===== src/rtl/cpu_step_sequencer_pkg.sv =====
// Shared constants for the step sequencer and the opcode decoder.
// Latency: none (constants only).
// Backpressure: none (constants only).
package cpu_step_sequencer_pkg;

    // Sequencer state encodings. Value 7 is unused and recovers to FETCH.
    localparam logic [2:0] SEQ_FETCH    = 3'd0;
    localparam logic [2:0] SEQ_EXEC     = 3'd1;
    localparam logic [2:0] SEQ_MEM_RD   = 3'd2;
    localparam logic [2:0] SEQ_WAIT_IN  = 3'd3;
    localparam logic [2:0] SEQ_WAIT_OUT = 3'd4;
    localparam logic [2:0] SEQ_SWAP_ROM = 3'd5;
    localparam logic [2:0] SEQ_HALTED   = 3'd6;

    // Writeback select value that marks a load from data memory.
    localparam logic [1:0] MEMTOREG_MEM = 2'b01;

    // Opcodes decoded by the control unit.
    localparam logic [5:0] OP_RTYPE = 6'h00;
    localparam logic [5:0] OP_J     = 6'h02;
    localparam logic [5:0] OP_BEQ   = 6'h04;
    localparam logic [5:0] OP_ADDI  = 6'h08;
    localparam logic [5:0] OP_LW    = 6'h23;
    localparam logic [5:0] OP_SW    = 6'h2b;
    localparam logic [5:0] OP_IN    = 6'h3c;
    localparam logic [5:0] OP_OUT   = 6'h3d;
    localparam logic [5:0] OP_CHROM = 6'h3e;
    localparam logic [5:0] OP_HALT  = 6'h3f;

endpackage


===== src/rtl/cpu_step_sequencer.sv =====
// Multi-cycle step sequencer: turns level decoder flags into one-cycle enables.
// Latency: normal 2 cycles, load 3, I/O and ROM swap 2 + wait cycles.
// Backpressure: stalls in WAIT_IN/WAIT_OUT/SWAP_ROM until in_valid/out_ready/rom_ready.
//
// Ports:
//   clk, rst                     clock and synchronous active-high reset
//   halt .. memtoReg             decoder flags, stable for the whole instruction
//   in_valid/out_ready/rom_ready handshake inputs, only looked at in their wait state
//   resume                       leaves HALTED
//   ir_load .. halted            Mealy enables/status, all forced low while rst is high
//   state, instr_count           debug state and retired-instruction counter
module cpu_step_sequencer #(
    parameter int CNT_W = 16
) (
    input  logic             clk,
    input  logic             rst,
    input  logic             halt,
    input  logic             input_flag,
    input  logic             output_flag,
    input  logic             changeROM,
    input  logic             regWrite,
    input  logic             memWrite,
    input  logic [1:0]       memtoReg,
    input  logic             in_valid,
    input  logic             out_ready,
    input  logic             rom_ready,
    input  logic             resume,
    output logic             ir_load,
    output logic             pc_en,
    output logic             reg_we,
    output logic             mem_we,
    output logic             in_ack,
    output logic             out_valid,
    output logic             rom_swap_req,
    output logic             halted,
    output logic [2:0]       state,
    output logic [CNT_W-1:0] instr_count
);
    import cpu_step_sequencer_pkg::*;

    logic [2:0]       state_q;
    logic [2:0]       state_d;
    logic [CNT_W-1:0] cnt_q;

    // Next state and Mealy enables. Everything is held low while rst is
    // high so an abandoned handshake never sees a stray ack or write.
    always_comb begin
        state_d      = state_q;
        ir_load      = 1'b0;
        pc_en        = 1'b0;
        reg_we       = 1'b0;
        mem_we       = 1'b0;
        in_ack       = 1'b0;
        out_valid    = 1'b0;
        rom_swap_req = 1'b0;
        halted       = 1'b0;
        if (!rst) begin
            case (state_q)
                SEQ_FETCH: begin
                    ir_load = 1'b1;
                    state_d = SEQ_EXEC;
                end
                SEQ_EXEC: begin
                    if (halt)                          state_d = SEQ_HALTED;
                    else if (changeROM)                state_d = SEQ_SWAP_ROM;
                    else if (input_flag)               state_d = SEQ_WAIT_IN;
                    else if (output_flag)              state_d = SEQ_WAIT_OUT;
                    else if (memtoReg == MEMTOREG_MEM) state_d = SEQ_MEM_RD;
                    else begin
                        reg_we  = regWrite;
                        mem_we  = memWrite;
                        pc_en   = 1'b1;
                        state_d = SEQ_FETCH;
                    end
                end
                SEQ_MEM_RD: begin
                    // Synchronous RAM data is valid now; write it back.
                    reg_we  = 1'b1;
                    pc_en   = 1'b1;
                    state_d = SEQ_FETCH;
                end
                SEQ_WAIT_IN: begin
                    if (in_valid) begin
                        reg_we  = 1'b1;
                        in_ack  = 1'b1;
                        pc_en   = 1'b1;
                        state_d = SEQ_FETCH;
                    end
                end
                SEQ_WAIT_OUT: begin
                    out_valid = 1'b1;
                    if (out_ready) begin
                        pc_en   = 1'b1;
                        state_d = SEQ_FETCH;
                    end
                end
                SEQ_SWAP_ROM: begin
                    rom_swap_req = 1'b1;
                    // PC mux already selects the new-bank target.
                    if (rom_ready) begin
                        pc_en   = 1'b1;
                        state_d = SEQ_FETCH;
                    end
                end
                SEQ_HALTED: begin
                    halted = 1'b1;
                    // pc_en steps past the HALT instruction on resume.
                    if (resume) begin
                        pc_en   = 1'b1;
                        state_d = SEQ_FETCH;
                    end
                end
                default: state_d = SEQ_FETCH;
            endcase
        end
    end

    always_ff @(posedge clk) begin
        if (rst) begin
            state_q <= SEQ_FETCH;
            cnt_q   <= '0;
        end else begin
            state_q <= state_d;
            if (pc_en) cnt_q <= cnt_q + CNT_W'(1);
        end
    end

    assign state       = rst ? 3'd0 : state_q;
    assign instr_count = rst ? '0 : cnt_q;

endmodule

===== config.mk =====
export PLATFORM = ihp-sg13g2
export DESIGN_NAME = cpu_step_sequencer
export DESIGN_NICKNAME = d
export VERILOG_FILES = /design/src/rtl/cpu_step_sequencer_pkg.sv /design/src/rtl/cpu_step_sequencer.sv
export SDC_FILE = /design/constraint.sdc
export NUM_CORES = 1
export LEC_CHECK = 0
export BUFFER_PORTS_ARGS = -buffer_cell sg13g2_buf_2
export CAP_MARGIN = 0
export CORE_MARGIN = 20
export CORE_UTILIZATION = 45
export DETAILED_ROUTE_END_ITERATION = 12
export GPL_TIMING_DRIVEN = 0
export PLACE_DENSITY = 0.7
export SLEW_MARGIN = 0
export SYNTH_ARGS = -nofsm -noshare
export SYNTH_HDL_FRONTEND = slang
export SYNTH_SLANG_ARGS = --single-unit

===== constraint.sdc =====
create_clock -name clk -period 1.2 [get_ports clk]
set_input_delay 0.18 -clock clk [delete_from_list [all_inputs] [get_ports clk]]
set_output_delay 0.18 -clock clk [all_outputs]
set_load 0.05 [all_outputs]

Word level (Yosys, flattened, before mapping)
Cells that the tools add are included.
- equality and inequality tests: 11
- add/subtract/negate cells: 1
- muxes and demuxes: 47
- reductions and logical operators: 2
- operators with widths (kind ; count):
    2-to-1 mux 1 bit ; 33
    2-to-1 mux 3 bit ; 9
    one-hot mux 3 bit (6 select lines) ; 1
    adder 16 x 1 -> 16 bit (second input constant) ; 1
    2-to-1 mux 16 bit ; 1
    equality test 3 bit (second input constant) ; 3
    != test 2 bit (second input constant) ; 4
    equality test 3 x 2 -> 1 bit (second input constant) ; 2
    one-hot mux 1 bit (6 select lines) ; 1
    AND reduction 4 bit ; 1
    equality test 3 x 1 -> 1 bit (second input constant) ; 1
    logical NOT 3 bit ; 1
    one-hot mux 1 bit (3 select lines) ; 1
    equality test 2 x 1 -> 1 bit (second input constant) ; 1
    2-to-1 mux 2 bit ; 1
- register bits after elaboration: 19
- output and inout port bits: 27

Depth between registers and ports, before layout
Gate-level depths: netlist (run 1).
- depth after elaboration: 8
- depth in mapped cells: 8
- depth with buffers taken out: 5

Worst setup path after synthesis (run 1)
Ideal clock, no wire load.
- path kind: flip-flop to output port
- start point: register state_q[0]
- end point: output port rom_swap_req
- data required time: 1020 ps
- setup slack: -116 ps
- data arrival time: 1136 ps
- cell stages (with the launch flop): 4
- cell sequence: dfrbpq_1 > buf_8 > nor2b_1 > nor2b_1
- cells in the longest elaborated chain, start to end: 3
- ends and longest elaborated chain (item ; RTL line ; RTL):
    start, declared ; cpu_step_sequencer.sv:41 ; logic [2:0] state_q;
    start signal, assigned ; cpu_step_sequencer.sv:123 ; state_q <= state_d;
    equality test 3 bit ; cpu_step_sequencer.sv:58 ; case (state_q)
    2-to-1 mux 1 bit ; cpu_step_sequencer.sv:58 ;
    2-to-1 mux 1 bit ; cpu_step_sequencer.sv:57 ; if (!rst) begin
    end, declared ; cpu_step_sequencer.sv:34 ; output logic rom_swap_req,
Every way passes these cells.

Final worst setup path (run 1)
- start point: register state_q[0]
- end point: output port pc_en
- cells in the longest elaborated chain, start to end: 3
- ends and longest elaborated chain (item ; RTL line ; RTL):
    equality test 3 bit (tied with other cells) ; cpu_step_sequencer.sv:58 ;
    one-hot mux 1 bit (6 select lines) (*) ; cpu_step_sequencer.sv:58 ;
    2-to-1 mux 1 bit (*) ; cpu_step_sequencer.sv:57 ;
    end, declared ; cpu_step_sequencer.sv:29 ; output logic pc_en,
Every way passes the cells marked *; elsewhere a longest branch is shown, timed or not.

==> qor.yml, run 1 <==
postLayoutCellArea_um2: 3450
place.gp.congestion: 0.560
port_buffers: 39
critPathLaunchType: "flop"
die_y_um: 113
synth_top_cell_area_share: 0.385
antenna_cells: 0
cts_buffers: 5
taps: 0
ant_nets: 0
yosysWarnings: 1
path_cells: "buf_8, mux2_1, nor2b_1, a221oi_1, buf_4, buf_8, buf_16, nor2_2, buf_8"
timing.fmax_mhz: 701
dp_hpwl_mm: 4.07
grt_pass1_wl_mm: 8.42
drc: 0
slew_viol_final: 0
clock_skew_ps: 3.09
fin_nets: 262
hold_start: "halt"
globalRoute.busiestLayer: "Metal2"
p_leak_uw: 0.118
root_buffer: "buf_4"
cts_tree: "built"
place_area_um2: 2990
fin_crit_ps: 1430
path_max_fanout: 2
ys_seq_area_frac: 0.385
grt_use_total: 0.0605
holdPathStages: 3
r2r_end: "cnt_q[11]"
cap_violations: 0
post-place-cells: 228
pre_cts_ws_ps: -404
fin_setup_tns_ps: -2440
cts.hold.buffers_added: 0
period_share: 1.19
first_global_vias: 1376
n_fill_cell: 259
status: "finished, violations left"
num_io_pins: 41
use_metal2: 0.155
syn_area_um2: 2410
clkLatencyLatePin_ps: 190
tightestPinTransition_ps: 171
syn_inst: 161
gr-total-overflow: 0
vias_per_cell: 5.59
chipWidth_um: 113
crit_path_top_delay_cell: "dfrbpq_2"
hold_end: "state_q[2]"
crit_family: "buffers and inverters"
path_buf_inv: 5
powerDensity_nw_per_um2: 517
drtIter0Drc: 76
grt_max_degree: 9
hold_viol_final: 0
ir_worst_vdd_uv: 3340
ys_ff_latch: 19
layout.cells.non_filler: 247
yosys.area.top_type: "dfrbpq_1"
wl_per_cell_um: 21.8
violations: "setup timing"
syn_to_final_growth_pct: 42.7
end_kind: "output pin"
drv_fanout: 0
vias: 1380
setup_viol: 19
slew-limit-headroom: 0.932
initial_utilization: 0.486
coreArea_um2: 4960
cts_sinks: 19
drive_gt1_frac: 0.328
synth.avg_cell_area_um2: 15.0
first_pass_iters: 4
rsz0062_at_grt: "yes"
slowest_delay_ps: 210
r2r_cells: 11
fin_ws_ps: -226
ys_types: 29
crit_top_cell: "buf_8"
use_metal4: 0
dieArea_um2: 12800
cts-htree-levels: 2
synth_area_leaders: "dfrbpq_1, nor2b_1, mux2_1, o21ai_1, a21oi_1"
cp.arrival_ps: 1250
clockBufferDepth: 2
ff2ff_setup_slack_ps: -180
fin_util: 0.694
hp-class: "primary input to flop"
antenna_found_initial: 0
wl_mm: 5.38
rows: 18
r2r-start: "state_q[0]"
worst-setup-path-type: "flop to output pin"
crit_required_ps: 1020
clk_pin_slew_ps: 40
use_metal3: 0.0947
where the power goes:
group          internal [µW]  switching (µW)
combinational            322             246
clock                    156             146
sequential               893            17.1
cells by family (layout without fill, tap and decap cells):
family,count (synthesis),after routing,share of synthesized area
other,1,19,0.00301
multiplexers,8,8,0.0601
AND/OR/NAND/NOR,84,84,0.344
buffers and inverters,17,85,0.0796
flip-flops,19,19,0.385
AO/OA/AOI/OAI,32,32,0.128
flip-flops by register name (all words and copies together), names as in the netlist:
| signal | count |
|---|---|
| cnt_q | 16 |
| state_q | 3 |
Yosys cell counts, drive strengths merged:
cell type	instances
nand3b	3
nand4	4
nor2	9
a221oi	2
or2	1
dfrbpq	19
and3	3
o21ai	15
a22oi	2
and2	4
nand2	3
and4	4
nor2b	27
or3	9
a21o	1
nor3	4
inv	4
buf	13
nand2b	7
tiehi	1
a21oi	12
nor4	1
nand3	5
mux2	8
worst register-to-register path, delay by kind of cell (launching register included):
kind	cells	stage delay, ps
buffers and inverters	7	570
and+or+nand+nor	2	280
DFF	1	210
AOI/OAI and AO/OA	2	200
routing by layer:
metal | wire length, µm | vias up
Metal2 | 2830 | 617
Metal5 | 0 | -
Metal3 | 2420 | 30
Metal4 | 132 | 0
Metal1 | - | 733
layout by cell type (no fill, tap or decap), drive strengths merged, types with 4 or more instances in the layout:
cell and instances:
tiehi 19, mux2 8, nor2b 27, and2 4
dfrbpq 19, buf 80, or3 9, and4 4
nor3 4, a21oi 12, nand4 4, inv 5
nand2b 7, nand3 5, o21ai 15, nor2 9
stage by stage:
stage	hold WS [ps]	total power [µW]
after detailed placement	316	1300
after global routing	240	1850
after global placement	303	1280
final	238	1780
after CTS	235	1730
after floorplan	288	1200
layout make-up:
| cell class | instances | area, µm² | share of cell area |
|---|---|---|---|
| repair buffers | 62 | 777 | 0.225 |
| clock inverters | 1 | 5.44 | 0.00158 |
| clock buffers | 5 | 72.6 | 0.0211 |
| multi-input cells | 124 | 1320 | 0.383 |
| flip-flops and latches | 19 | 934 | 0.271 |
| inverters | 4 | 21.8 | 0.00632 |
| plain buffers | 13 | 176 | 0.0511 |
| tie cells | 19 | 138 | 0.0400 |
how the worst max path moves through the flow:
| stage | startpoint | slack (ps) | end | depth (start not counted) |
|---|---|---|---|---|
| detailed placement | state_q[0] | -400 | pc_en | 10 |
| finish | state_q[0] | -230 | pc_en | 9 |
| global placement | rst | -30 | reg_we | 5 |
| floorplan | rst | 60 | halted | 3 |
| global route | state_q[0] | -280 | pc_en | 9 |
| CTS | state_q[0] | -220 | pc_en | 9 |
repair_timing:
| item | CTS | global route |
|---|---|---|
| hold endpoints to repair | 0 | 0 |
| pin swaps | 2 | 8 |
| endpoints found under the setup margin | 33 | 32 |
| resized for setup | 34 | 18 |
| setup buffers | 10 | 3 |
| cloned | 0 | 0 |
(Power assumes the default switching activity.)
==> inputs of run 2 (changes only) <==
Settings changed: RECOVER_POWER set to 50.
==> qor.yml, run 2 (synthesized netlist as in run 1, its figures left out) <==
crit_top_cell: "buf_8"
wl_per_cell_um: 21.8  # about the same
ff2ff_setup_slack_ps: -190  # about the same
cts_sinks: 19  # unchanged
rsz0062_at_grt: "yes"
slowest_delay_ps: 210  # about the same
hp-class: "primary input to flop"
tightestPinTransition_ps: 223  # +52.0 ps
hold_viol_final: 0  # unchanged
gr-total-overflow: 0  # unchanged
switching_power_uw: 409  # about the same
taps: 0  # unchanged
drv_fanout: 0  # unchanged
end_kind: "output pin"
status: "finished, violations left"
ir_worst_vdd_uv: 3340  # about the same
clk_pin_slew_ps: 40  # about the same
violations: "setup timing"
n_fill_cell: 260  # +0.39%
first_pass_iters: 4  # unchanged
cts_tree: "built"
clkLatencyLatePin_ps: 190  # about the same
cts.hold.buffers_added: 0  # unchanged
top_register: "cnt_q"
powerDensity_nw_per_um2: 518  # +0.28%
drc: 0  # unchanged
chipWidth_um: 113  # unchanged
startpoint: "state_q[0]"
cp.arrival_ps: 1250  # about the same
hold_end: "state_q[2]"
crit_required_ps: 1020  # about the same
dp_hpwl_mm: 4.07  # unchanged
syn_to_final_growth_pct: 42.2
final_common_cell: "buf_2"
fin_nets: 262  # unchanged
grt_use_total: 0.0605  # unchanged
slew_viol_final: 0  # unchanged
p_int_uw: 1370  # about the same
ant_nets: 0  # unchanged
postLayoutCellArea_um2: 3430  # -0.32%
vias: 1392  # +0.87%
setup_viol: 19  # unchanged
layout_common_cells: "buf_2, nor2b_1, tiehi"
pwr-share-clk: 0.169  # about the same
top_regs: "cnt_q: 16 flops, state_q: 3 flops"
cts-htree-levels: 2  # unchanged
coreArea_um2: 4960  # unchanged
wl_mm: 5.39  # about the same
num_io_pins: 41  # unchanged
grt_max_degree: 9  # unchanged
cts_buffers: 5  # unchanged
largest_reg_flops: 16  # unchanged
dieArea_um2: 12800  # unchanged
initial_utilization: 0.486  # unchanged
grt_pass1_wl_mm: 8.42  # unchanged
cap_violations: 0  # unchanged
clock_skew_ps: 2.76  # -0.330 ps
rows: 18  # unchanged
p_leak_uw: 0.118  # +0.22%
post-place-cells: 228  # unchanged
timing.fmax_mhz: 701  # about the same
seq_power_share: 0.511  # about the same
root_buffer: "buf_4"
critPathLaunchType: "flop"
holdPathStages: 3  # unchanged
crit_path_top_delay_cell: "dfrbpq_2"
drive_gt1_frac: 0.304  # -0.0243
antenna_found_initial: 0  # unchanged
pre_cts_ws_ps: -404  # unchanged
port_buffers: 39  # unchanged
place_area_um2: 2990  # unchanged
r2r_cells: 11  # unchanged
vias_per_cell: 5.64  # +0.87%
path_max_fanout: 2  # unchanged
place.gp.congestion: 0.560  # unchanged
drtIter0Drc: 73  # -3.9%
slew-limit-headroom: 0.911  # -0.0207
fin_setup_tns_ps: -2460  # -26.0 ps
path_cells: "buf_8, mux2_1, nor2b_1, a221oi_1, buf_4, buf_8, buf_16, nor2_2, buf_8"
switching_share: 0.230  # about the same
die_y_um: 113  # unchanged
p_comb_frac: 0.320  # about the same
clockBufferDepth: 2  # unchanged
r2r_end: "cnt_q[11]"
antenna_cells: 0  # unchanged
first_global_vias: 1376  # unchanged
r2r-start: "state_q[0]"
multi_input_area_um2: 1320  # unchanged
period_share: 1.19  # about the same
fin_crit_ps: 1430  # -0.186 ps
hold_start: "halt"
worst-setup-path-type: "flop to output pin"
layout.cells.non_filler: 247  # unchanged
regArea_um2: 934  # unchanged
hold_slack_ps: 238  # +0.432 ps
fin_ws_ps: -226  # +0.186 ps
## run 2: changes by cell type in the layout (fill, tap and decap cells not counted)
cell and change:
buf_1 +6, buf_2 -6
## run 2: power by group through the flow
stage	sequential (µW)	combinational, µW	clock (µW)
6_report	910	568	301
3_3_place_gp	916	363	0
4_1_cts	908	516	309
3_5_place_dp	918	381	0
5_1_grt	912	605	335
2_1_floorplan	913	285	0
## run 2: per-layer routing
| metal | up-vias | part of all wire | GRT usage | wire length [µm] |
|---|---|---|---|---|
| Metal4 | 0 | 0.027 | 0 | 146 |
| Metal3 | 36 | 0.45 | 0.0947 | 2400 |
| Metal2 | 621 | 0.53 | 0.155 | 2840 |
| Metal5 | - | 0 | 0 | 0 |
| Metal1 | 735 | - | - | - |
## run 2: cell type report
class | instances | share of cell area
plain buffers | 13 | 0.0512
clock buffers | 5 | 0.0211
clock inverters | 1 | 0.00158
inverters | 4 | 0.00634
multi-input cells | 124 | 0.385
flip-flops and latches | 19 | 0.272
tie cells | 19 | 0.0401
repair buffers | 62 | 0.223
## run 2: metrics by stage
step | util | total power (µW)
finish | 0.692 | 1780
global route | 0.692 | 1850
CTS | 0.670 | 1730
detailed placement | 0.603 | 1300
global placement | 0.588 | 1280
floorplan | - | 1200
## run 2: repair_timing
| item | in CTS | in global routing |
|---|---|---|
| setup endpoints to repair | 33 | 32 |
| hold endpoints to repair | 0 | 0 |
| setup buffers | 10 | 3 |
| pin swaps | 2 | 8 |
| gates resized for setup | 34 | 18 |
## run 2: worst max-delay path, delay by kind of cell (launching register included)
family / cells / cell delay, ps
AND/OR/NAND/NOR: 2 / 110
multiplexers: 1 / 160
buffers and inverters: 5 / 460
flip-flops: 1 / 210
AO/OA/AOI/OAI: 1 / 120
## run 2: worst max-delay path by stage
stage             end  depth (start not counted)
2_1_floorplan  halted                          3
3_3_place_gp   reg_we                          5
5_1_grt         pc_en                          9
3_5_place_dp    pc_en                         10
6_report        pc_en                          9
4_1_cts         pc_en                          9
==> inputs of run 3 (changes only) <==
Settings changed: CELL_PAD_IN_SITES_DETAIL_PLACEMENT set to 1, CELL_PAD_IN_SITES_GLOBAL_PLACEMENT set to 1, CORE_UTILIZATION 45 to 44, PLACE_DENSITY 0.7 to unset, PLACE_DENSITY_LB_ADDON set to 0.1.
Clock period 1.2 ns to 1.69 ns, I/O delays scaled along.
==> qor.yml, run 3 (synthesized netlist as in run 1, its figures left out) <==
grt_use_total: 0.0656  # +0.00512
hp-class: "primary input to flop"
hold_end: "state_q[2]"
fin_crit_ps: 1590
r2r_end: "cnt_q[9]"
p_leak_uw: 0.111  # -6.1%
clockBufferDepth: 2  # unchanged
crit_required_ps: 1440  # +420 ps
layout_common_cells: "buf_1, nor2b_1, buf_2"
fin_setup_tns_ps: 0  # +2460 ps
status: "finished, final reports clean"
holdPathStages: 3  # unchanged
initial_utilization: 0.480  # -0.00632
root_buffer: "buf_4"
powerDensity_nw_per_um2: 378  # -27%
timing.fmax_mhz: 631
antenna_found_initial: 0  # unchanged
drive_gt1_frac: 0.190  # -0.114
grt_pass1_wl_mm: 9.24  # +9.7%
chipWidth_um: 114  # +0.73%
ff2ff_setup_slack_ps: 110  # +300 ps
crit_top_cell: "buf_8"
wl_per_cell_um: 25.6  # +17%
cp.arrival_ps: 1330  # +80 ps
vias_per_cell: 5.86  # +3.9%
largest_reg_flops: 16  # unchanged
dp_hpwl_mm: 4.79  # +18%
clock_skew_ps: 3.31  # +0.550 ps
setup_viol: 0  # -19
clkLatencyLatePin_ps: 190  # about the same
hold_start: "halt"
cap_violations: 0  # unchanged
fin_util: 0.616  # -0.0757
antenna_cells: 0  # unchanged
r2r_cells: 10  # -1
r2r-start: "state_q[0]"
slew-limit-headroom: 0.908  # -0.00278
cts_buffers: 5  # unchanged
tightestPinTransition_ps: 230  # +6.97 ps
path_max_fanout: 8  # +6
port_buffers: 39  # unchanged
crit_path_top_delay_cell: "dfrbpq_2"
cts-htree-levels: 2  # unchanged
worst-setup-path-type: "flop to output pin"
num_io_pins: 41  # unchanged
final_common_cell: "buf_1"
die_y_um: 114  # +0.73%
dieArea_um2: 13000  # +1.5%
fin_nets: 252  # -3.8%
hold_viol_final: 0  # unchanged
first_pass_iters: 5  # +1
end_kind: "output pin"
coreArea_um2: 5030  # +1.3%
path_cells: "buf_1, mux2_1, nor2b_1, a221oi_1, buf_4, buf_8, buf_8, nor2_2, buf_8"
ir_worst_vdd_uv: 2740  # -18%
syn_to_final_growth_pct: 28.3
top_register: "cnt_q"
clk_pin_slew_ps: 40  # about the same
period_share: 0.938
hold_slack_ps: 319  # +80.5 ps
first_global_vias: 1410  # +2.5%
drtIter0Drc: 67  # -8.2%
place.gp.congestion: 0.550  # -1.9%
critPathLaunchType: "flop"
grt_max_degree: 9  # unchanged
postLayoutCellArea_um2: 3100  # -9.8%
taps: 0  # unchanged
rows: 18  # unchanged
wl_mm: 6.06  # +13%
gr-total-overflow: 0  # unchanged
drv_fanout: 0  # unchanged
top_regs: "cnt_q: 16 flops, state_q: 3 flops"
vias: 1388  # -0.29%
slew_viol_final: 0  # unchanged
slowest_delay_ps: 200  # about the same
place_area_um2: 2970  # -0.73%
n_fill_cell: 368  # +42%
drc: 0  # unchanged
ant_nets: 0  # unchanged
cts_sinks: 19  # unchanged
rsz0062_at_grt: "no"
cts.hold.buffers_added: 0  # unchanged
cts_tree: "built"
## run 3: changes by cell type in the layout (fill, tap and decap cells not counted)
cell     previous run  this run
nor2b_2             3         0
buf_8              12         6
a21oi_2             2         0
buf_16              2         0
nor4_1              0         1
buf_4              13         8
nor2b_1            24        27
a21oi_1            10        12
nor4_2              1         0
buf_1              16        30
buf_2              37        26
## run 3: repair_timing
| action | CTS | global route |
|---|---|---|
| gates resized for setup | 8 | 5 |
| hold endpoints to repair | 0 | 0 |
| endpoints found under the setup margin | 1 | 4 |
| setup buffers | 1 | 2 |
| pin swaps | 1 | 1 |
## run 3: report_power, final
part,total [µW],internal [µW],switching (µW)
Sequential,645,634,11.5
Clock,221,111,111
Combinational,305,141,164
Total,1170,885,286
## run 3: cell type report
cell class              instances  area (µm²)  share of cell area
flip-flops and latches         19         934               0.302
tie cells                      19         138              0.0445
multi-input cells             124        1290               0.416
repair buffers                 52         468               0.151
inverters                       4        21.8             0.00703
plain buffers                  13         171              0.0550
clock buffers                   5        72.6              0.0234
clock inverters                 1        5.44             0.00176
## run 3: worst max path at each step
stage | start | to | slack (ps) | cells past startpoint
after global placement | memtoReg[1] | pc_en | 290 | 8
after CTS | state_q[0] | pc_en | 20 | 10
after floorplan | rst | rom_swap_req | 260 | 3
after detailed placement | state_q[0] | pc_en | -50 | 10
after global routing | state_q[0] | cnt_q[9] | 20 | 11
final | state_q[0] | pc_en | 100 | 9
## run 3: per-layer routing
| metal | wire [µm] | global-route usage |
|---|---|---|
| Metal5 | 0 | 0 |
| Metal4 | 106 | 0 |
| Metal3 | 2450 | 0.0914 |
| Metal2 | 3500 | 0.183 |
## run 3: per-stage QoR
stage,instances,power [µW],worst slack [ps]
3_5_place_dp,228,925,-48.1
4_1_cts,235,1160,19.9
5_1_grt,237,1220,20.8
2_1_floorplan,179,844,261
3_3_place_gp,218,903,295
6_report,237,1170,105
## run 3: worst max-delay path: cells and delay by family (launching register included)
kind,cells,cell delay [ps]
AO/OA/AOI/OAI,1,120
buffers and inverters,5,510
AND/OR/NAND/NOR,2,120
flip-flops,1,200
multiplexers,1,180
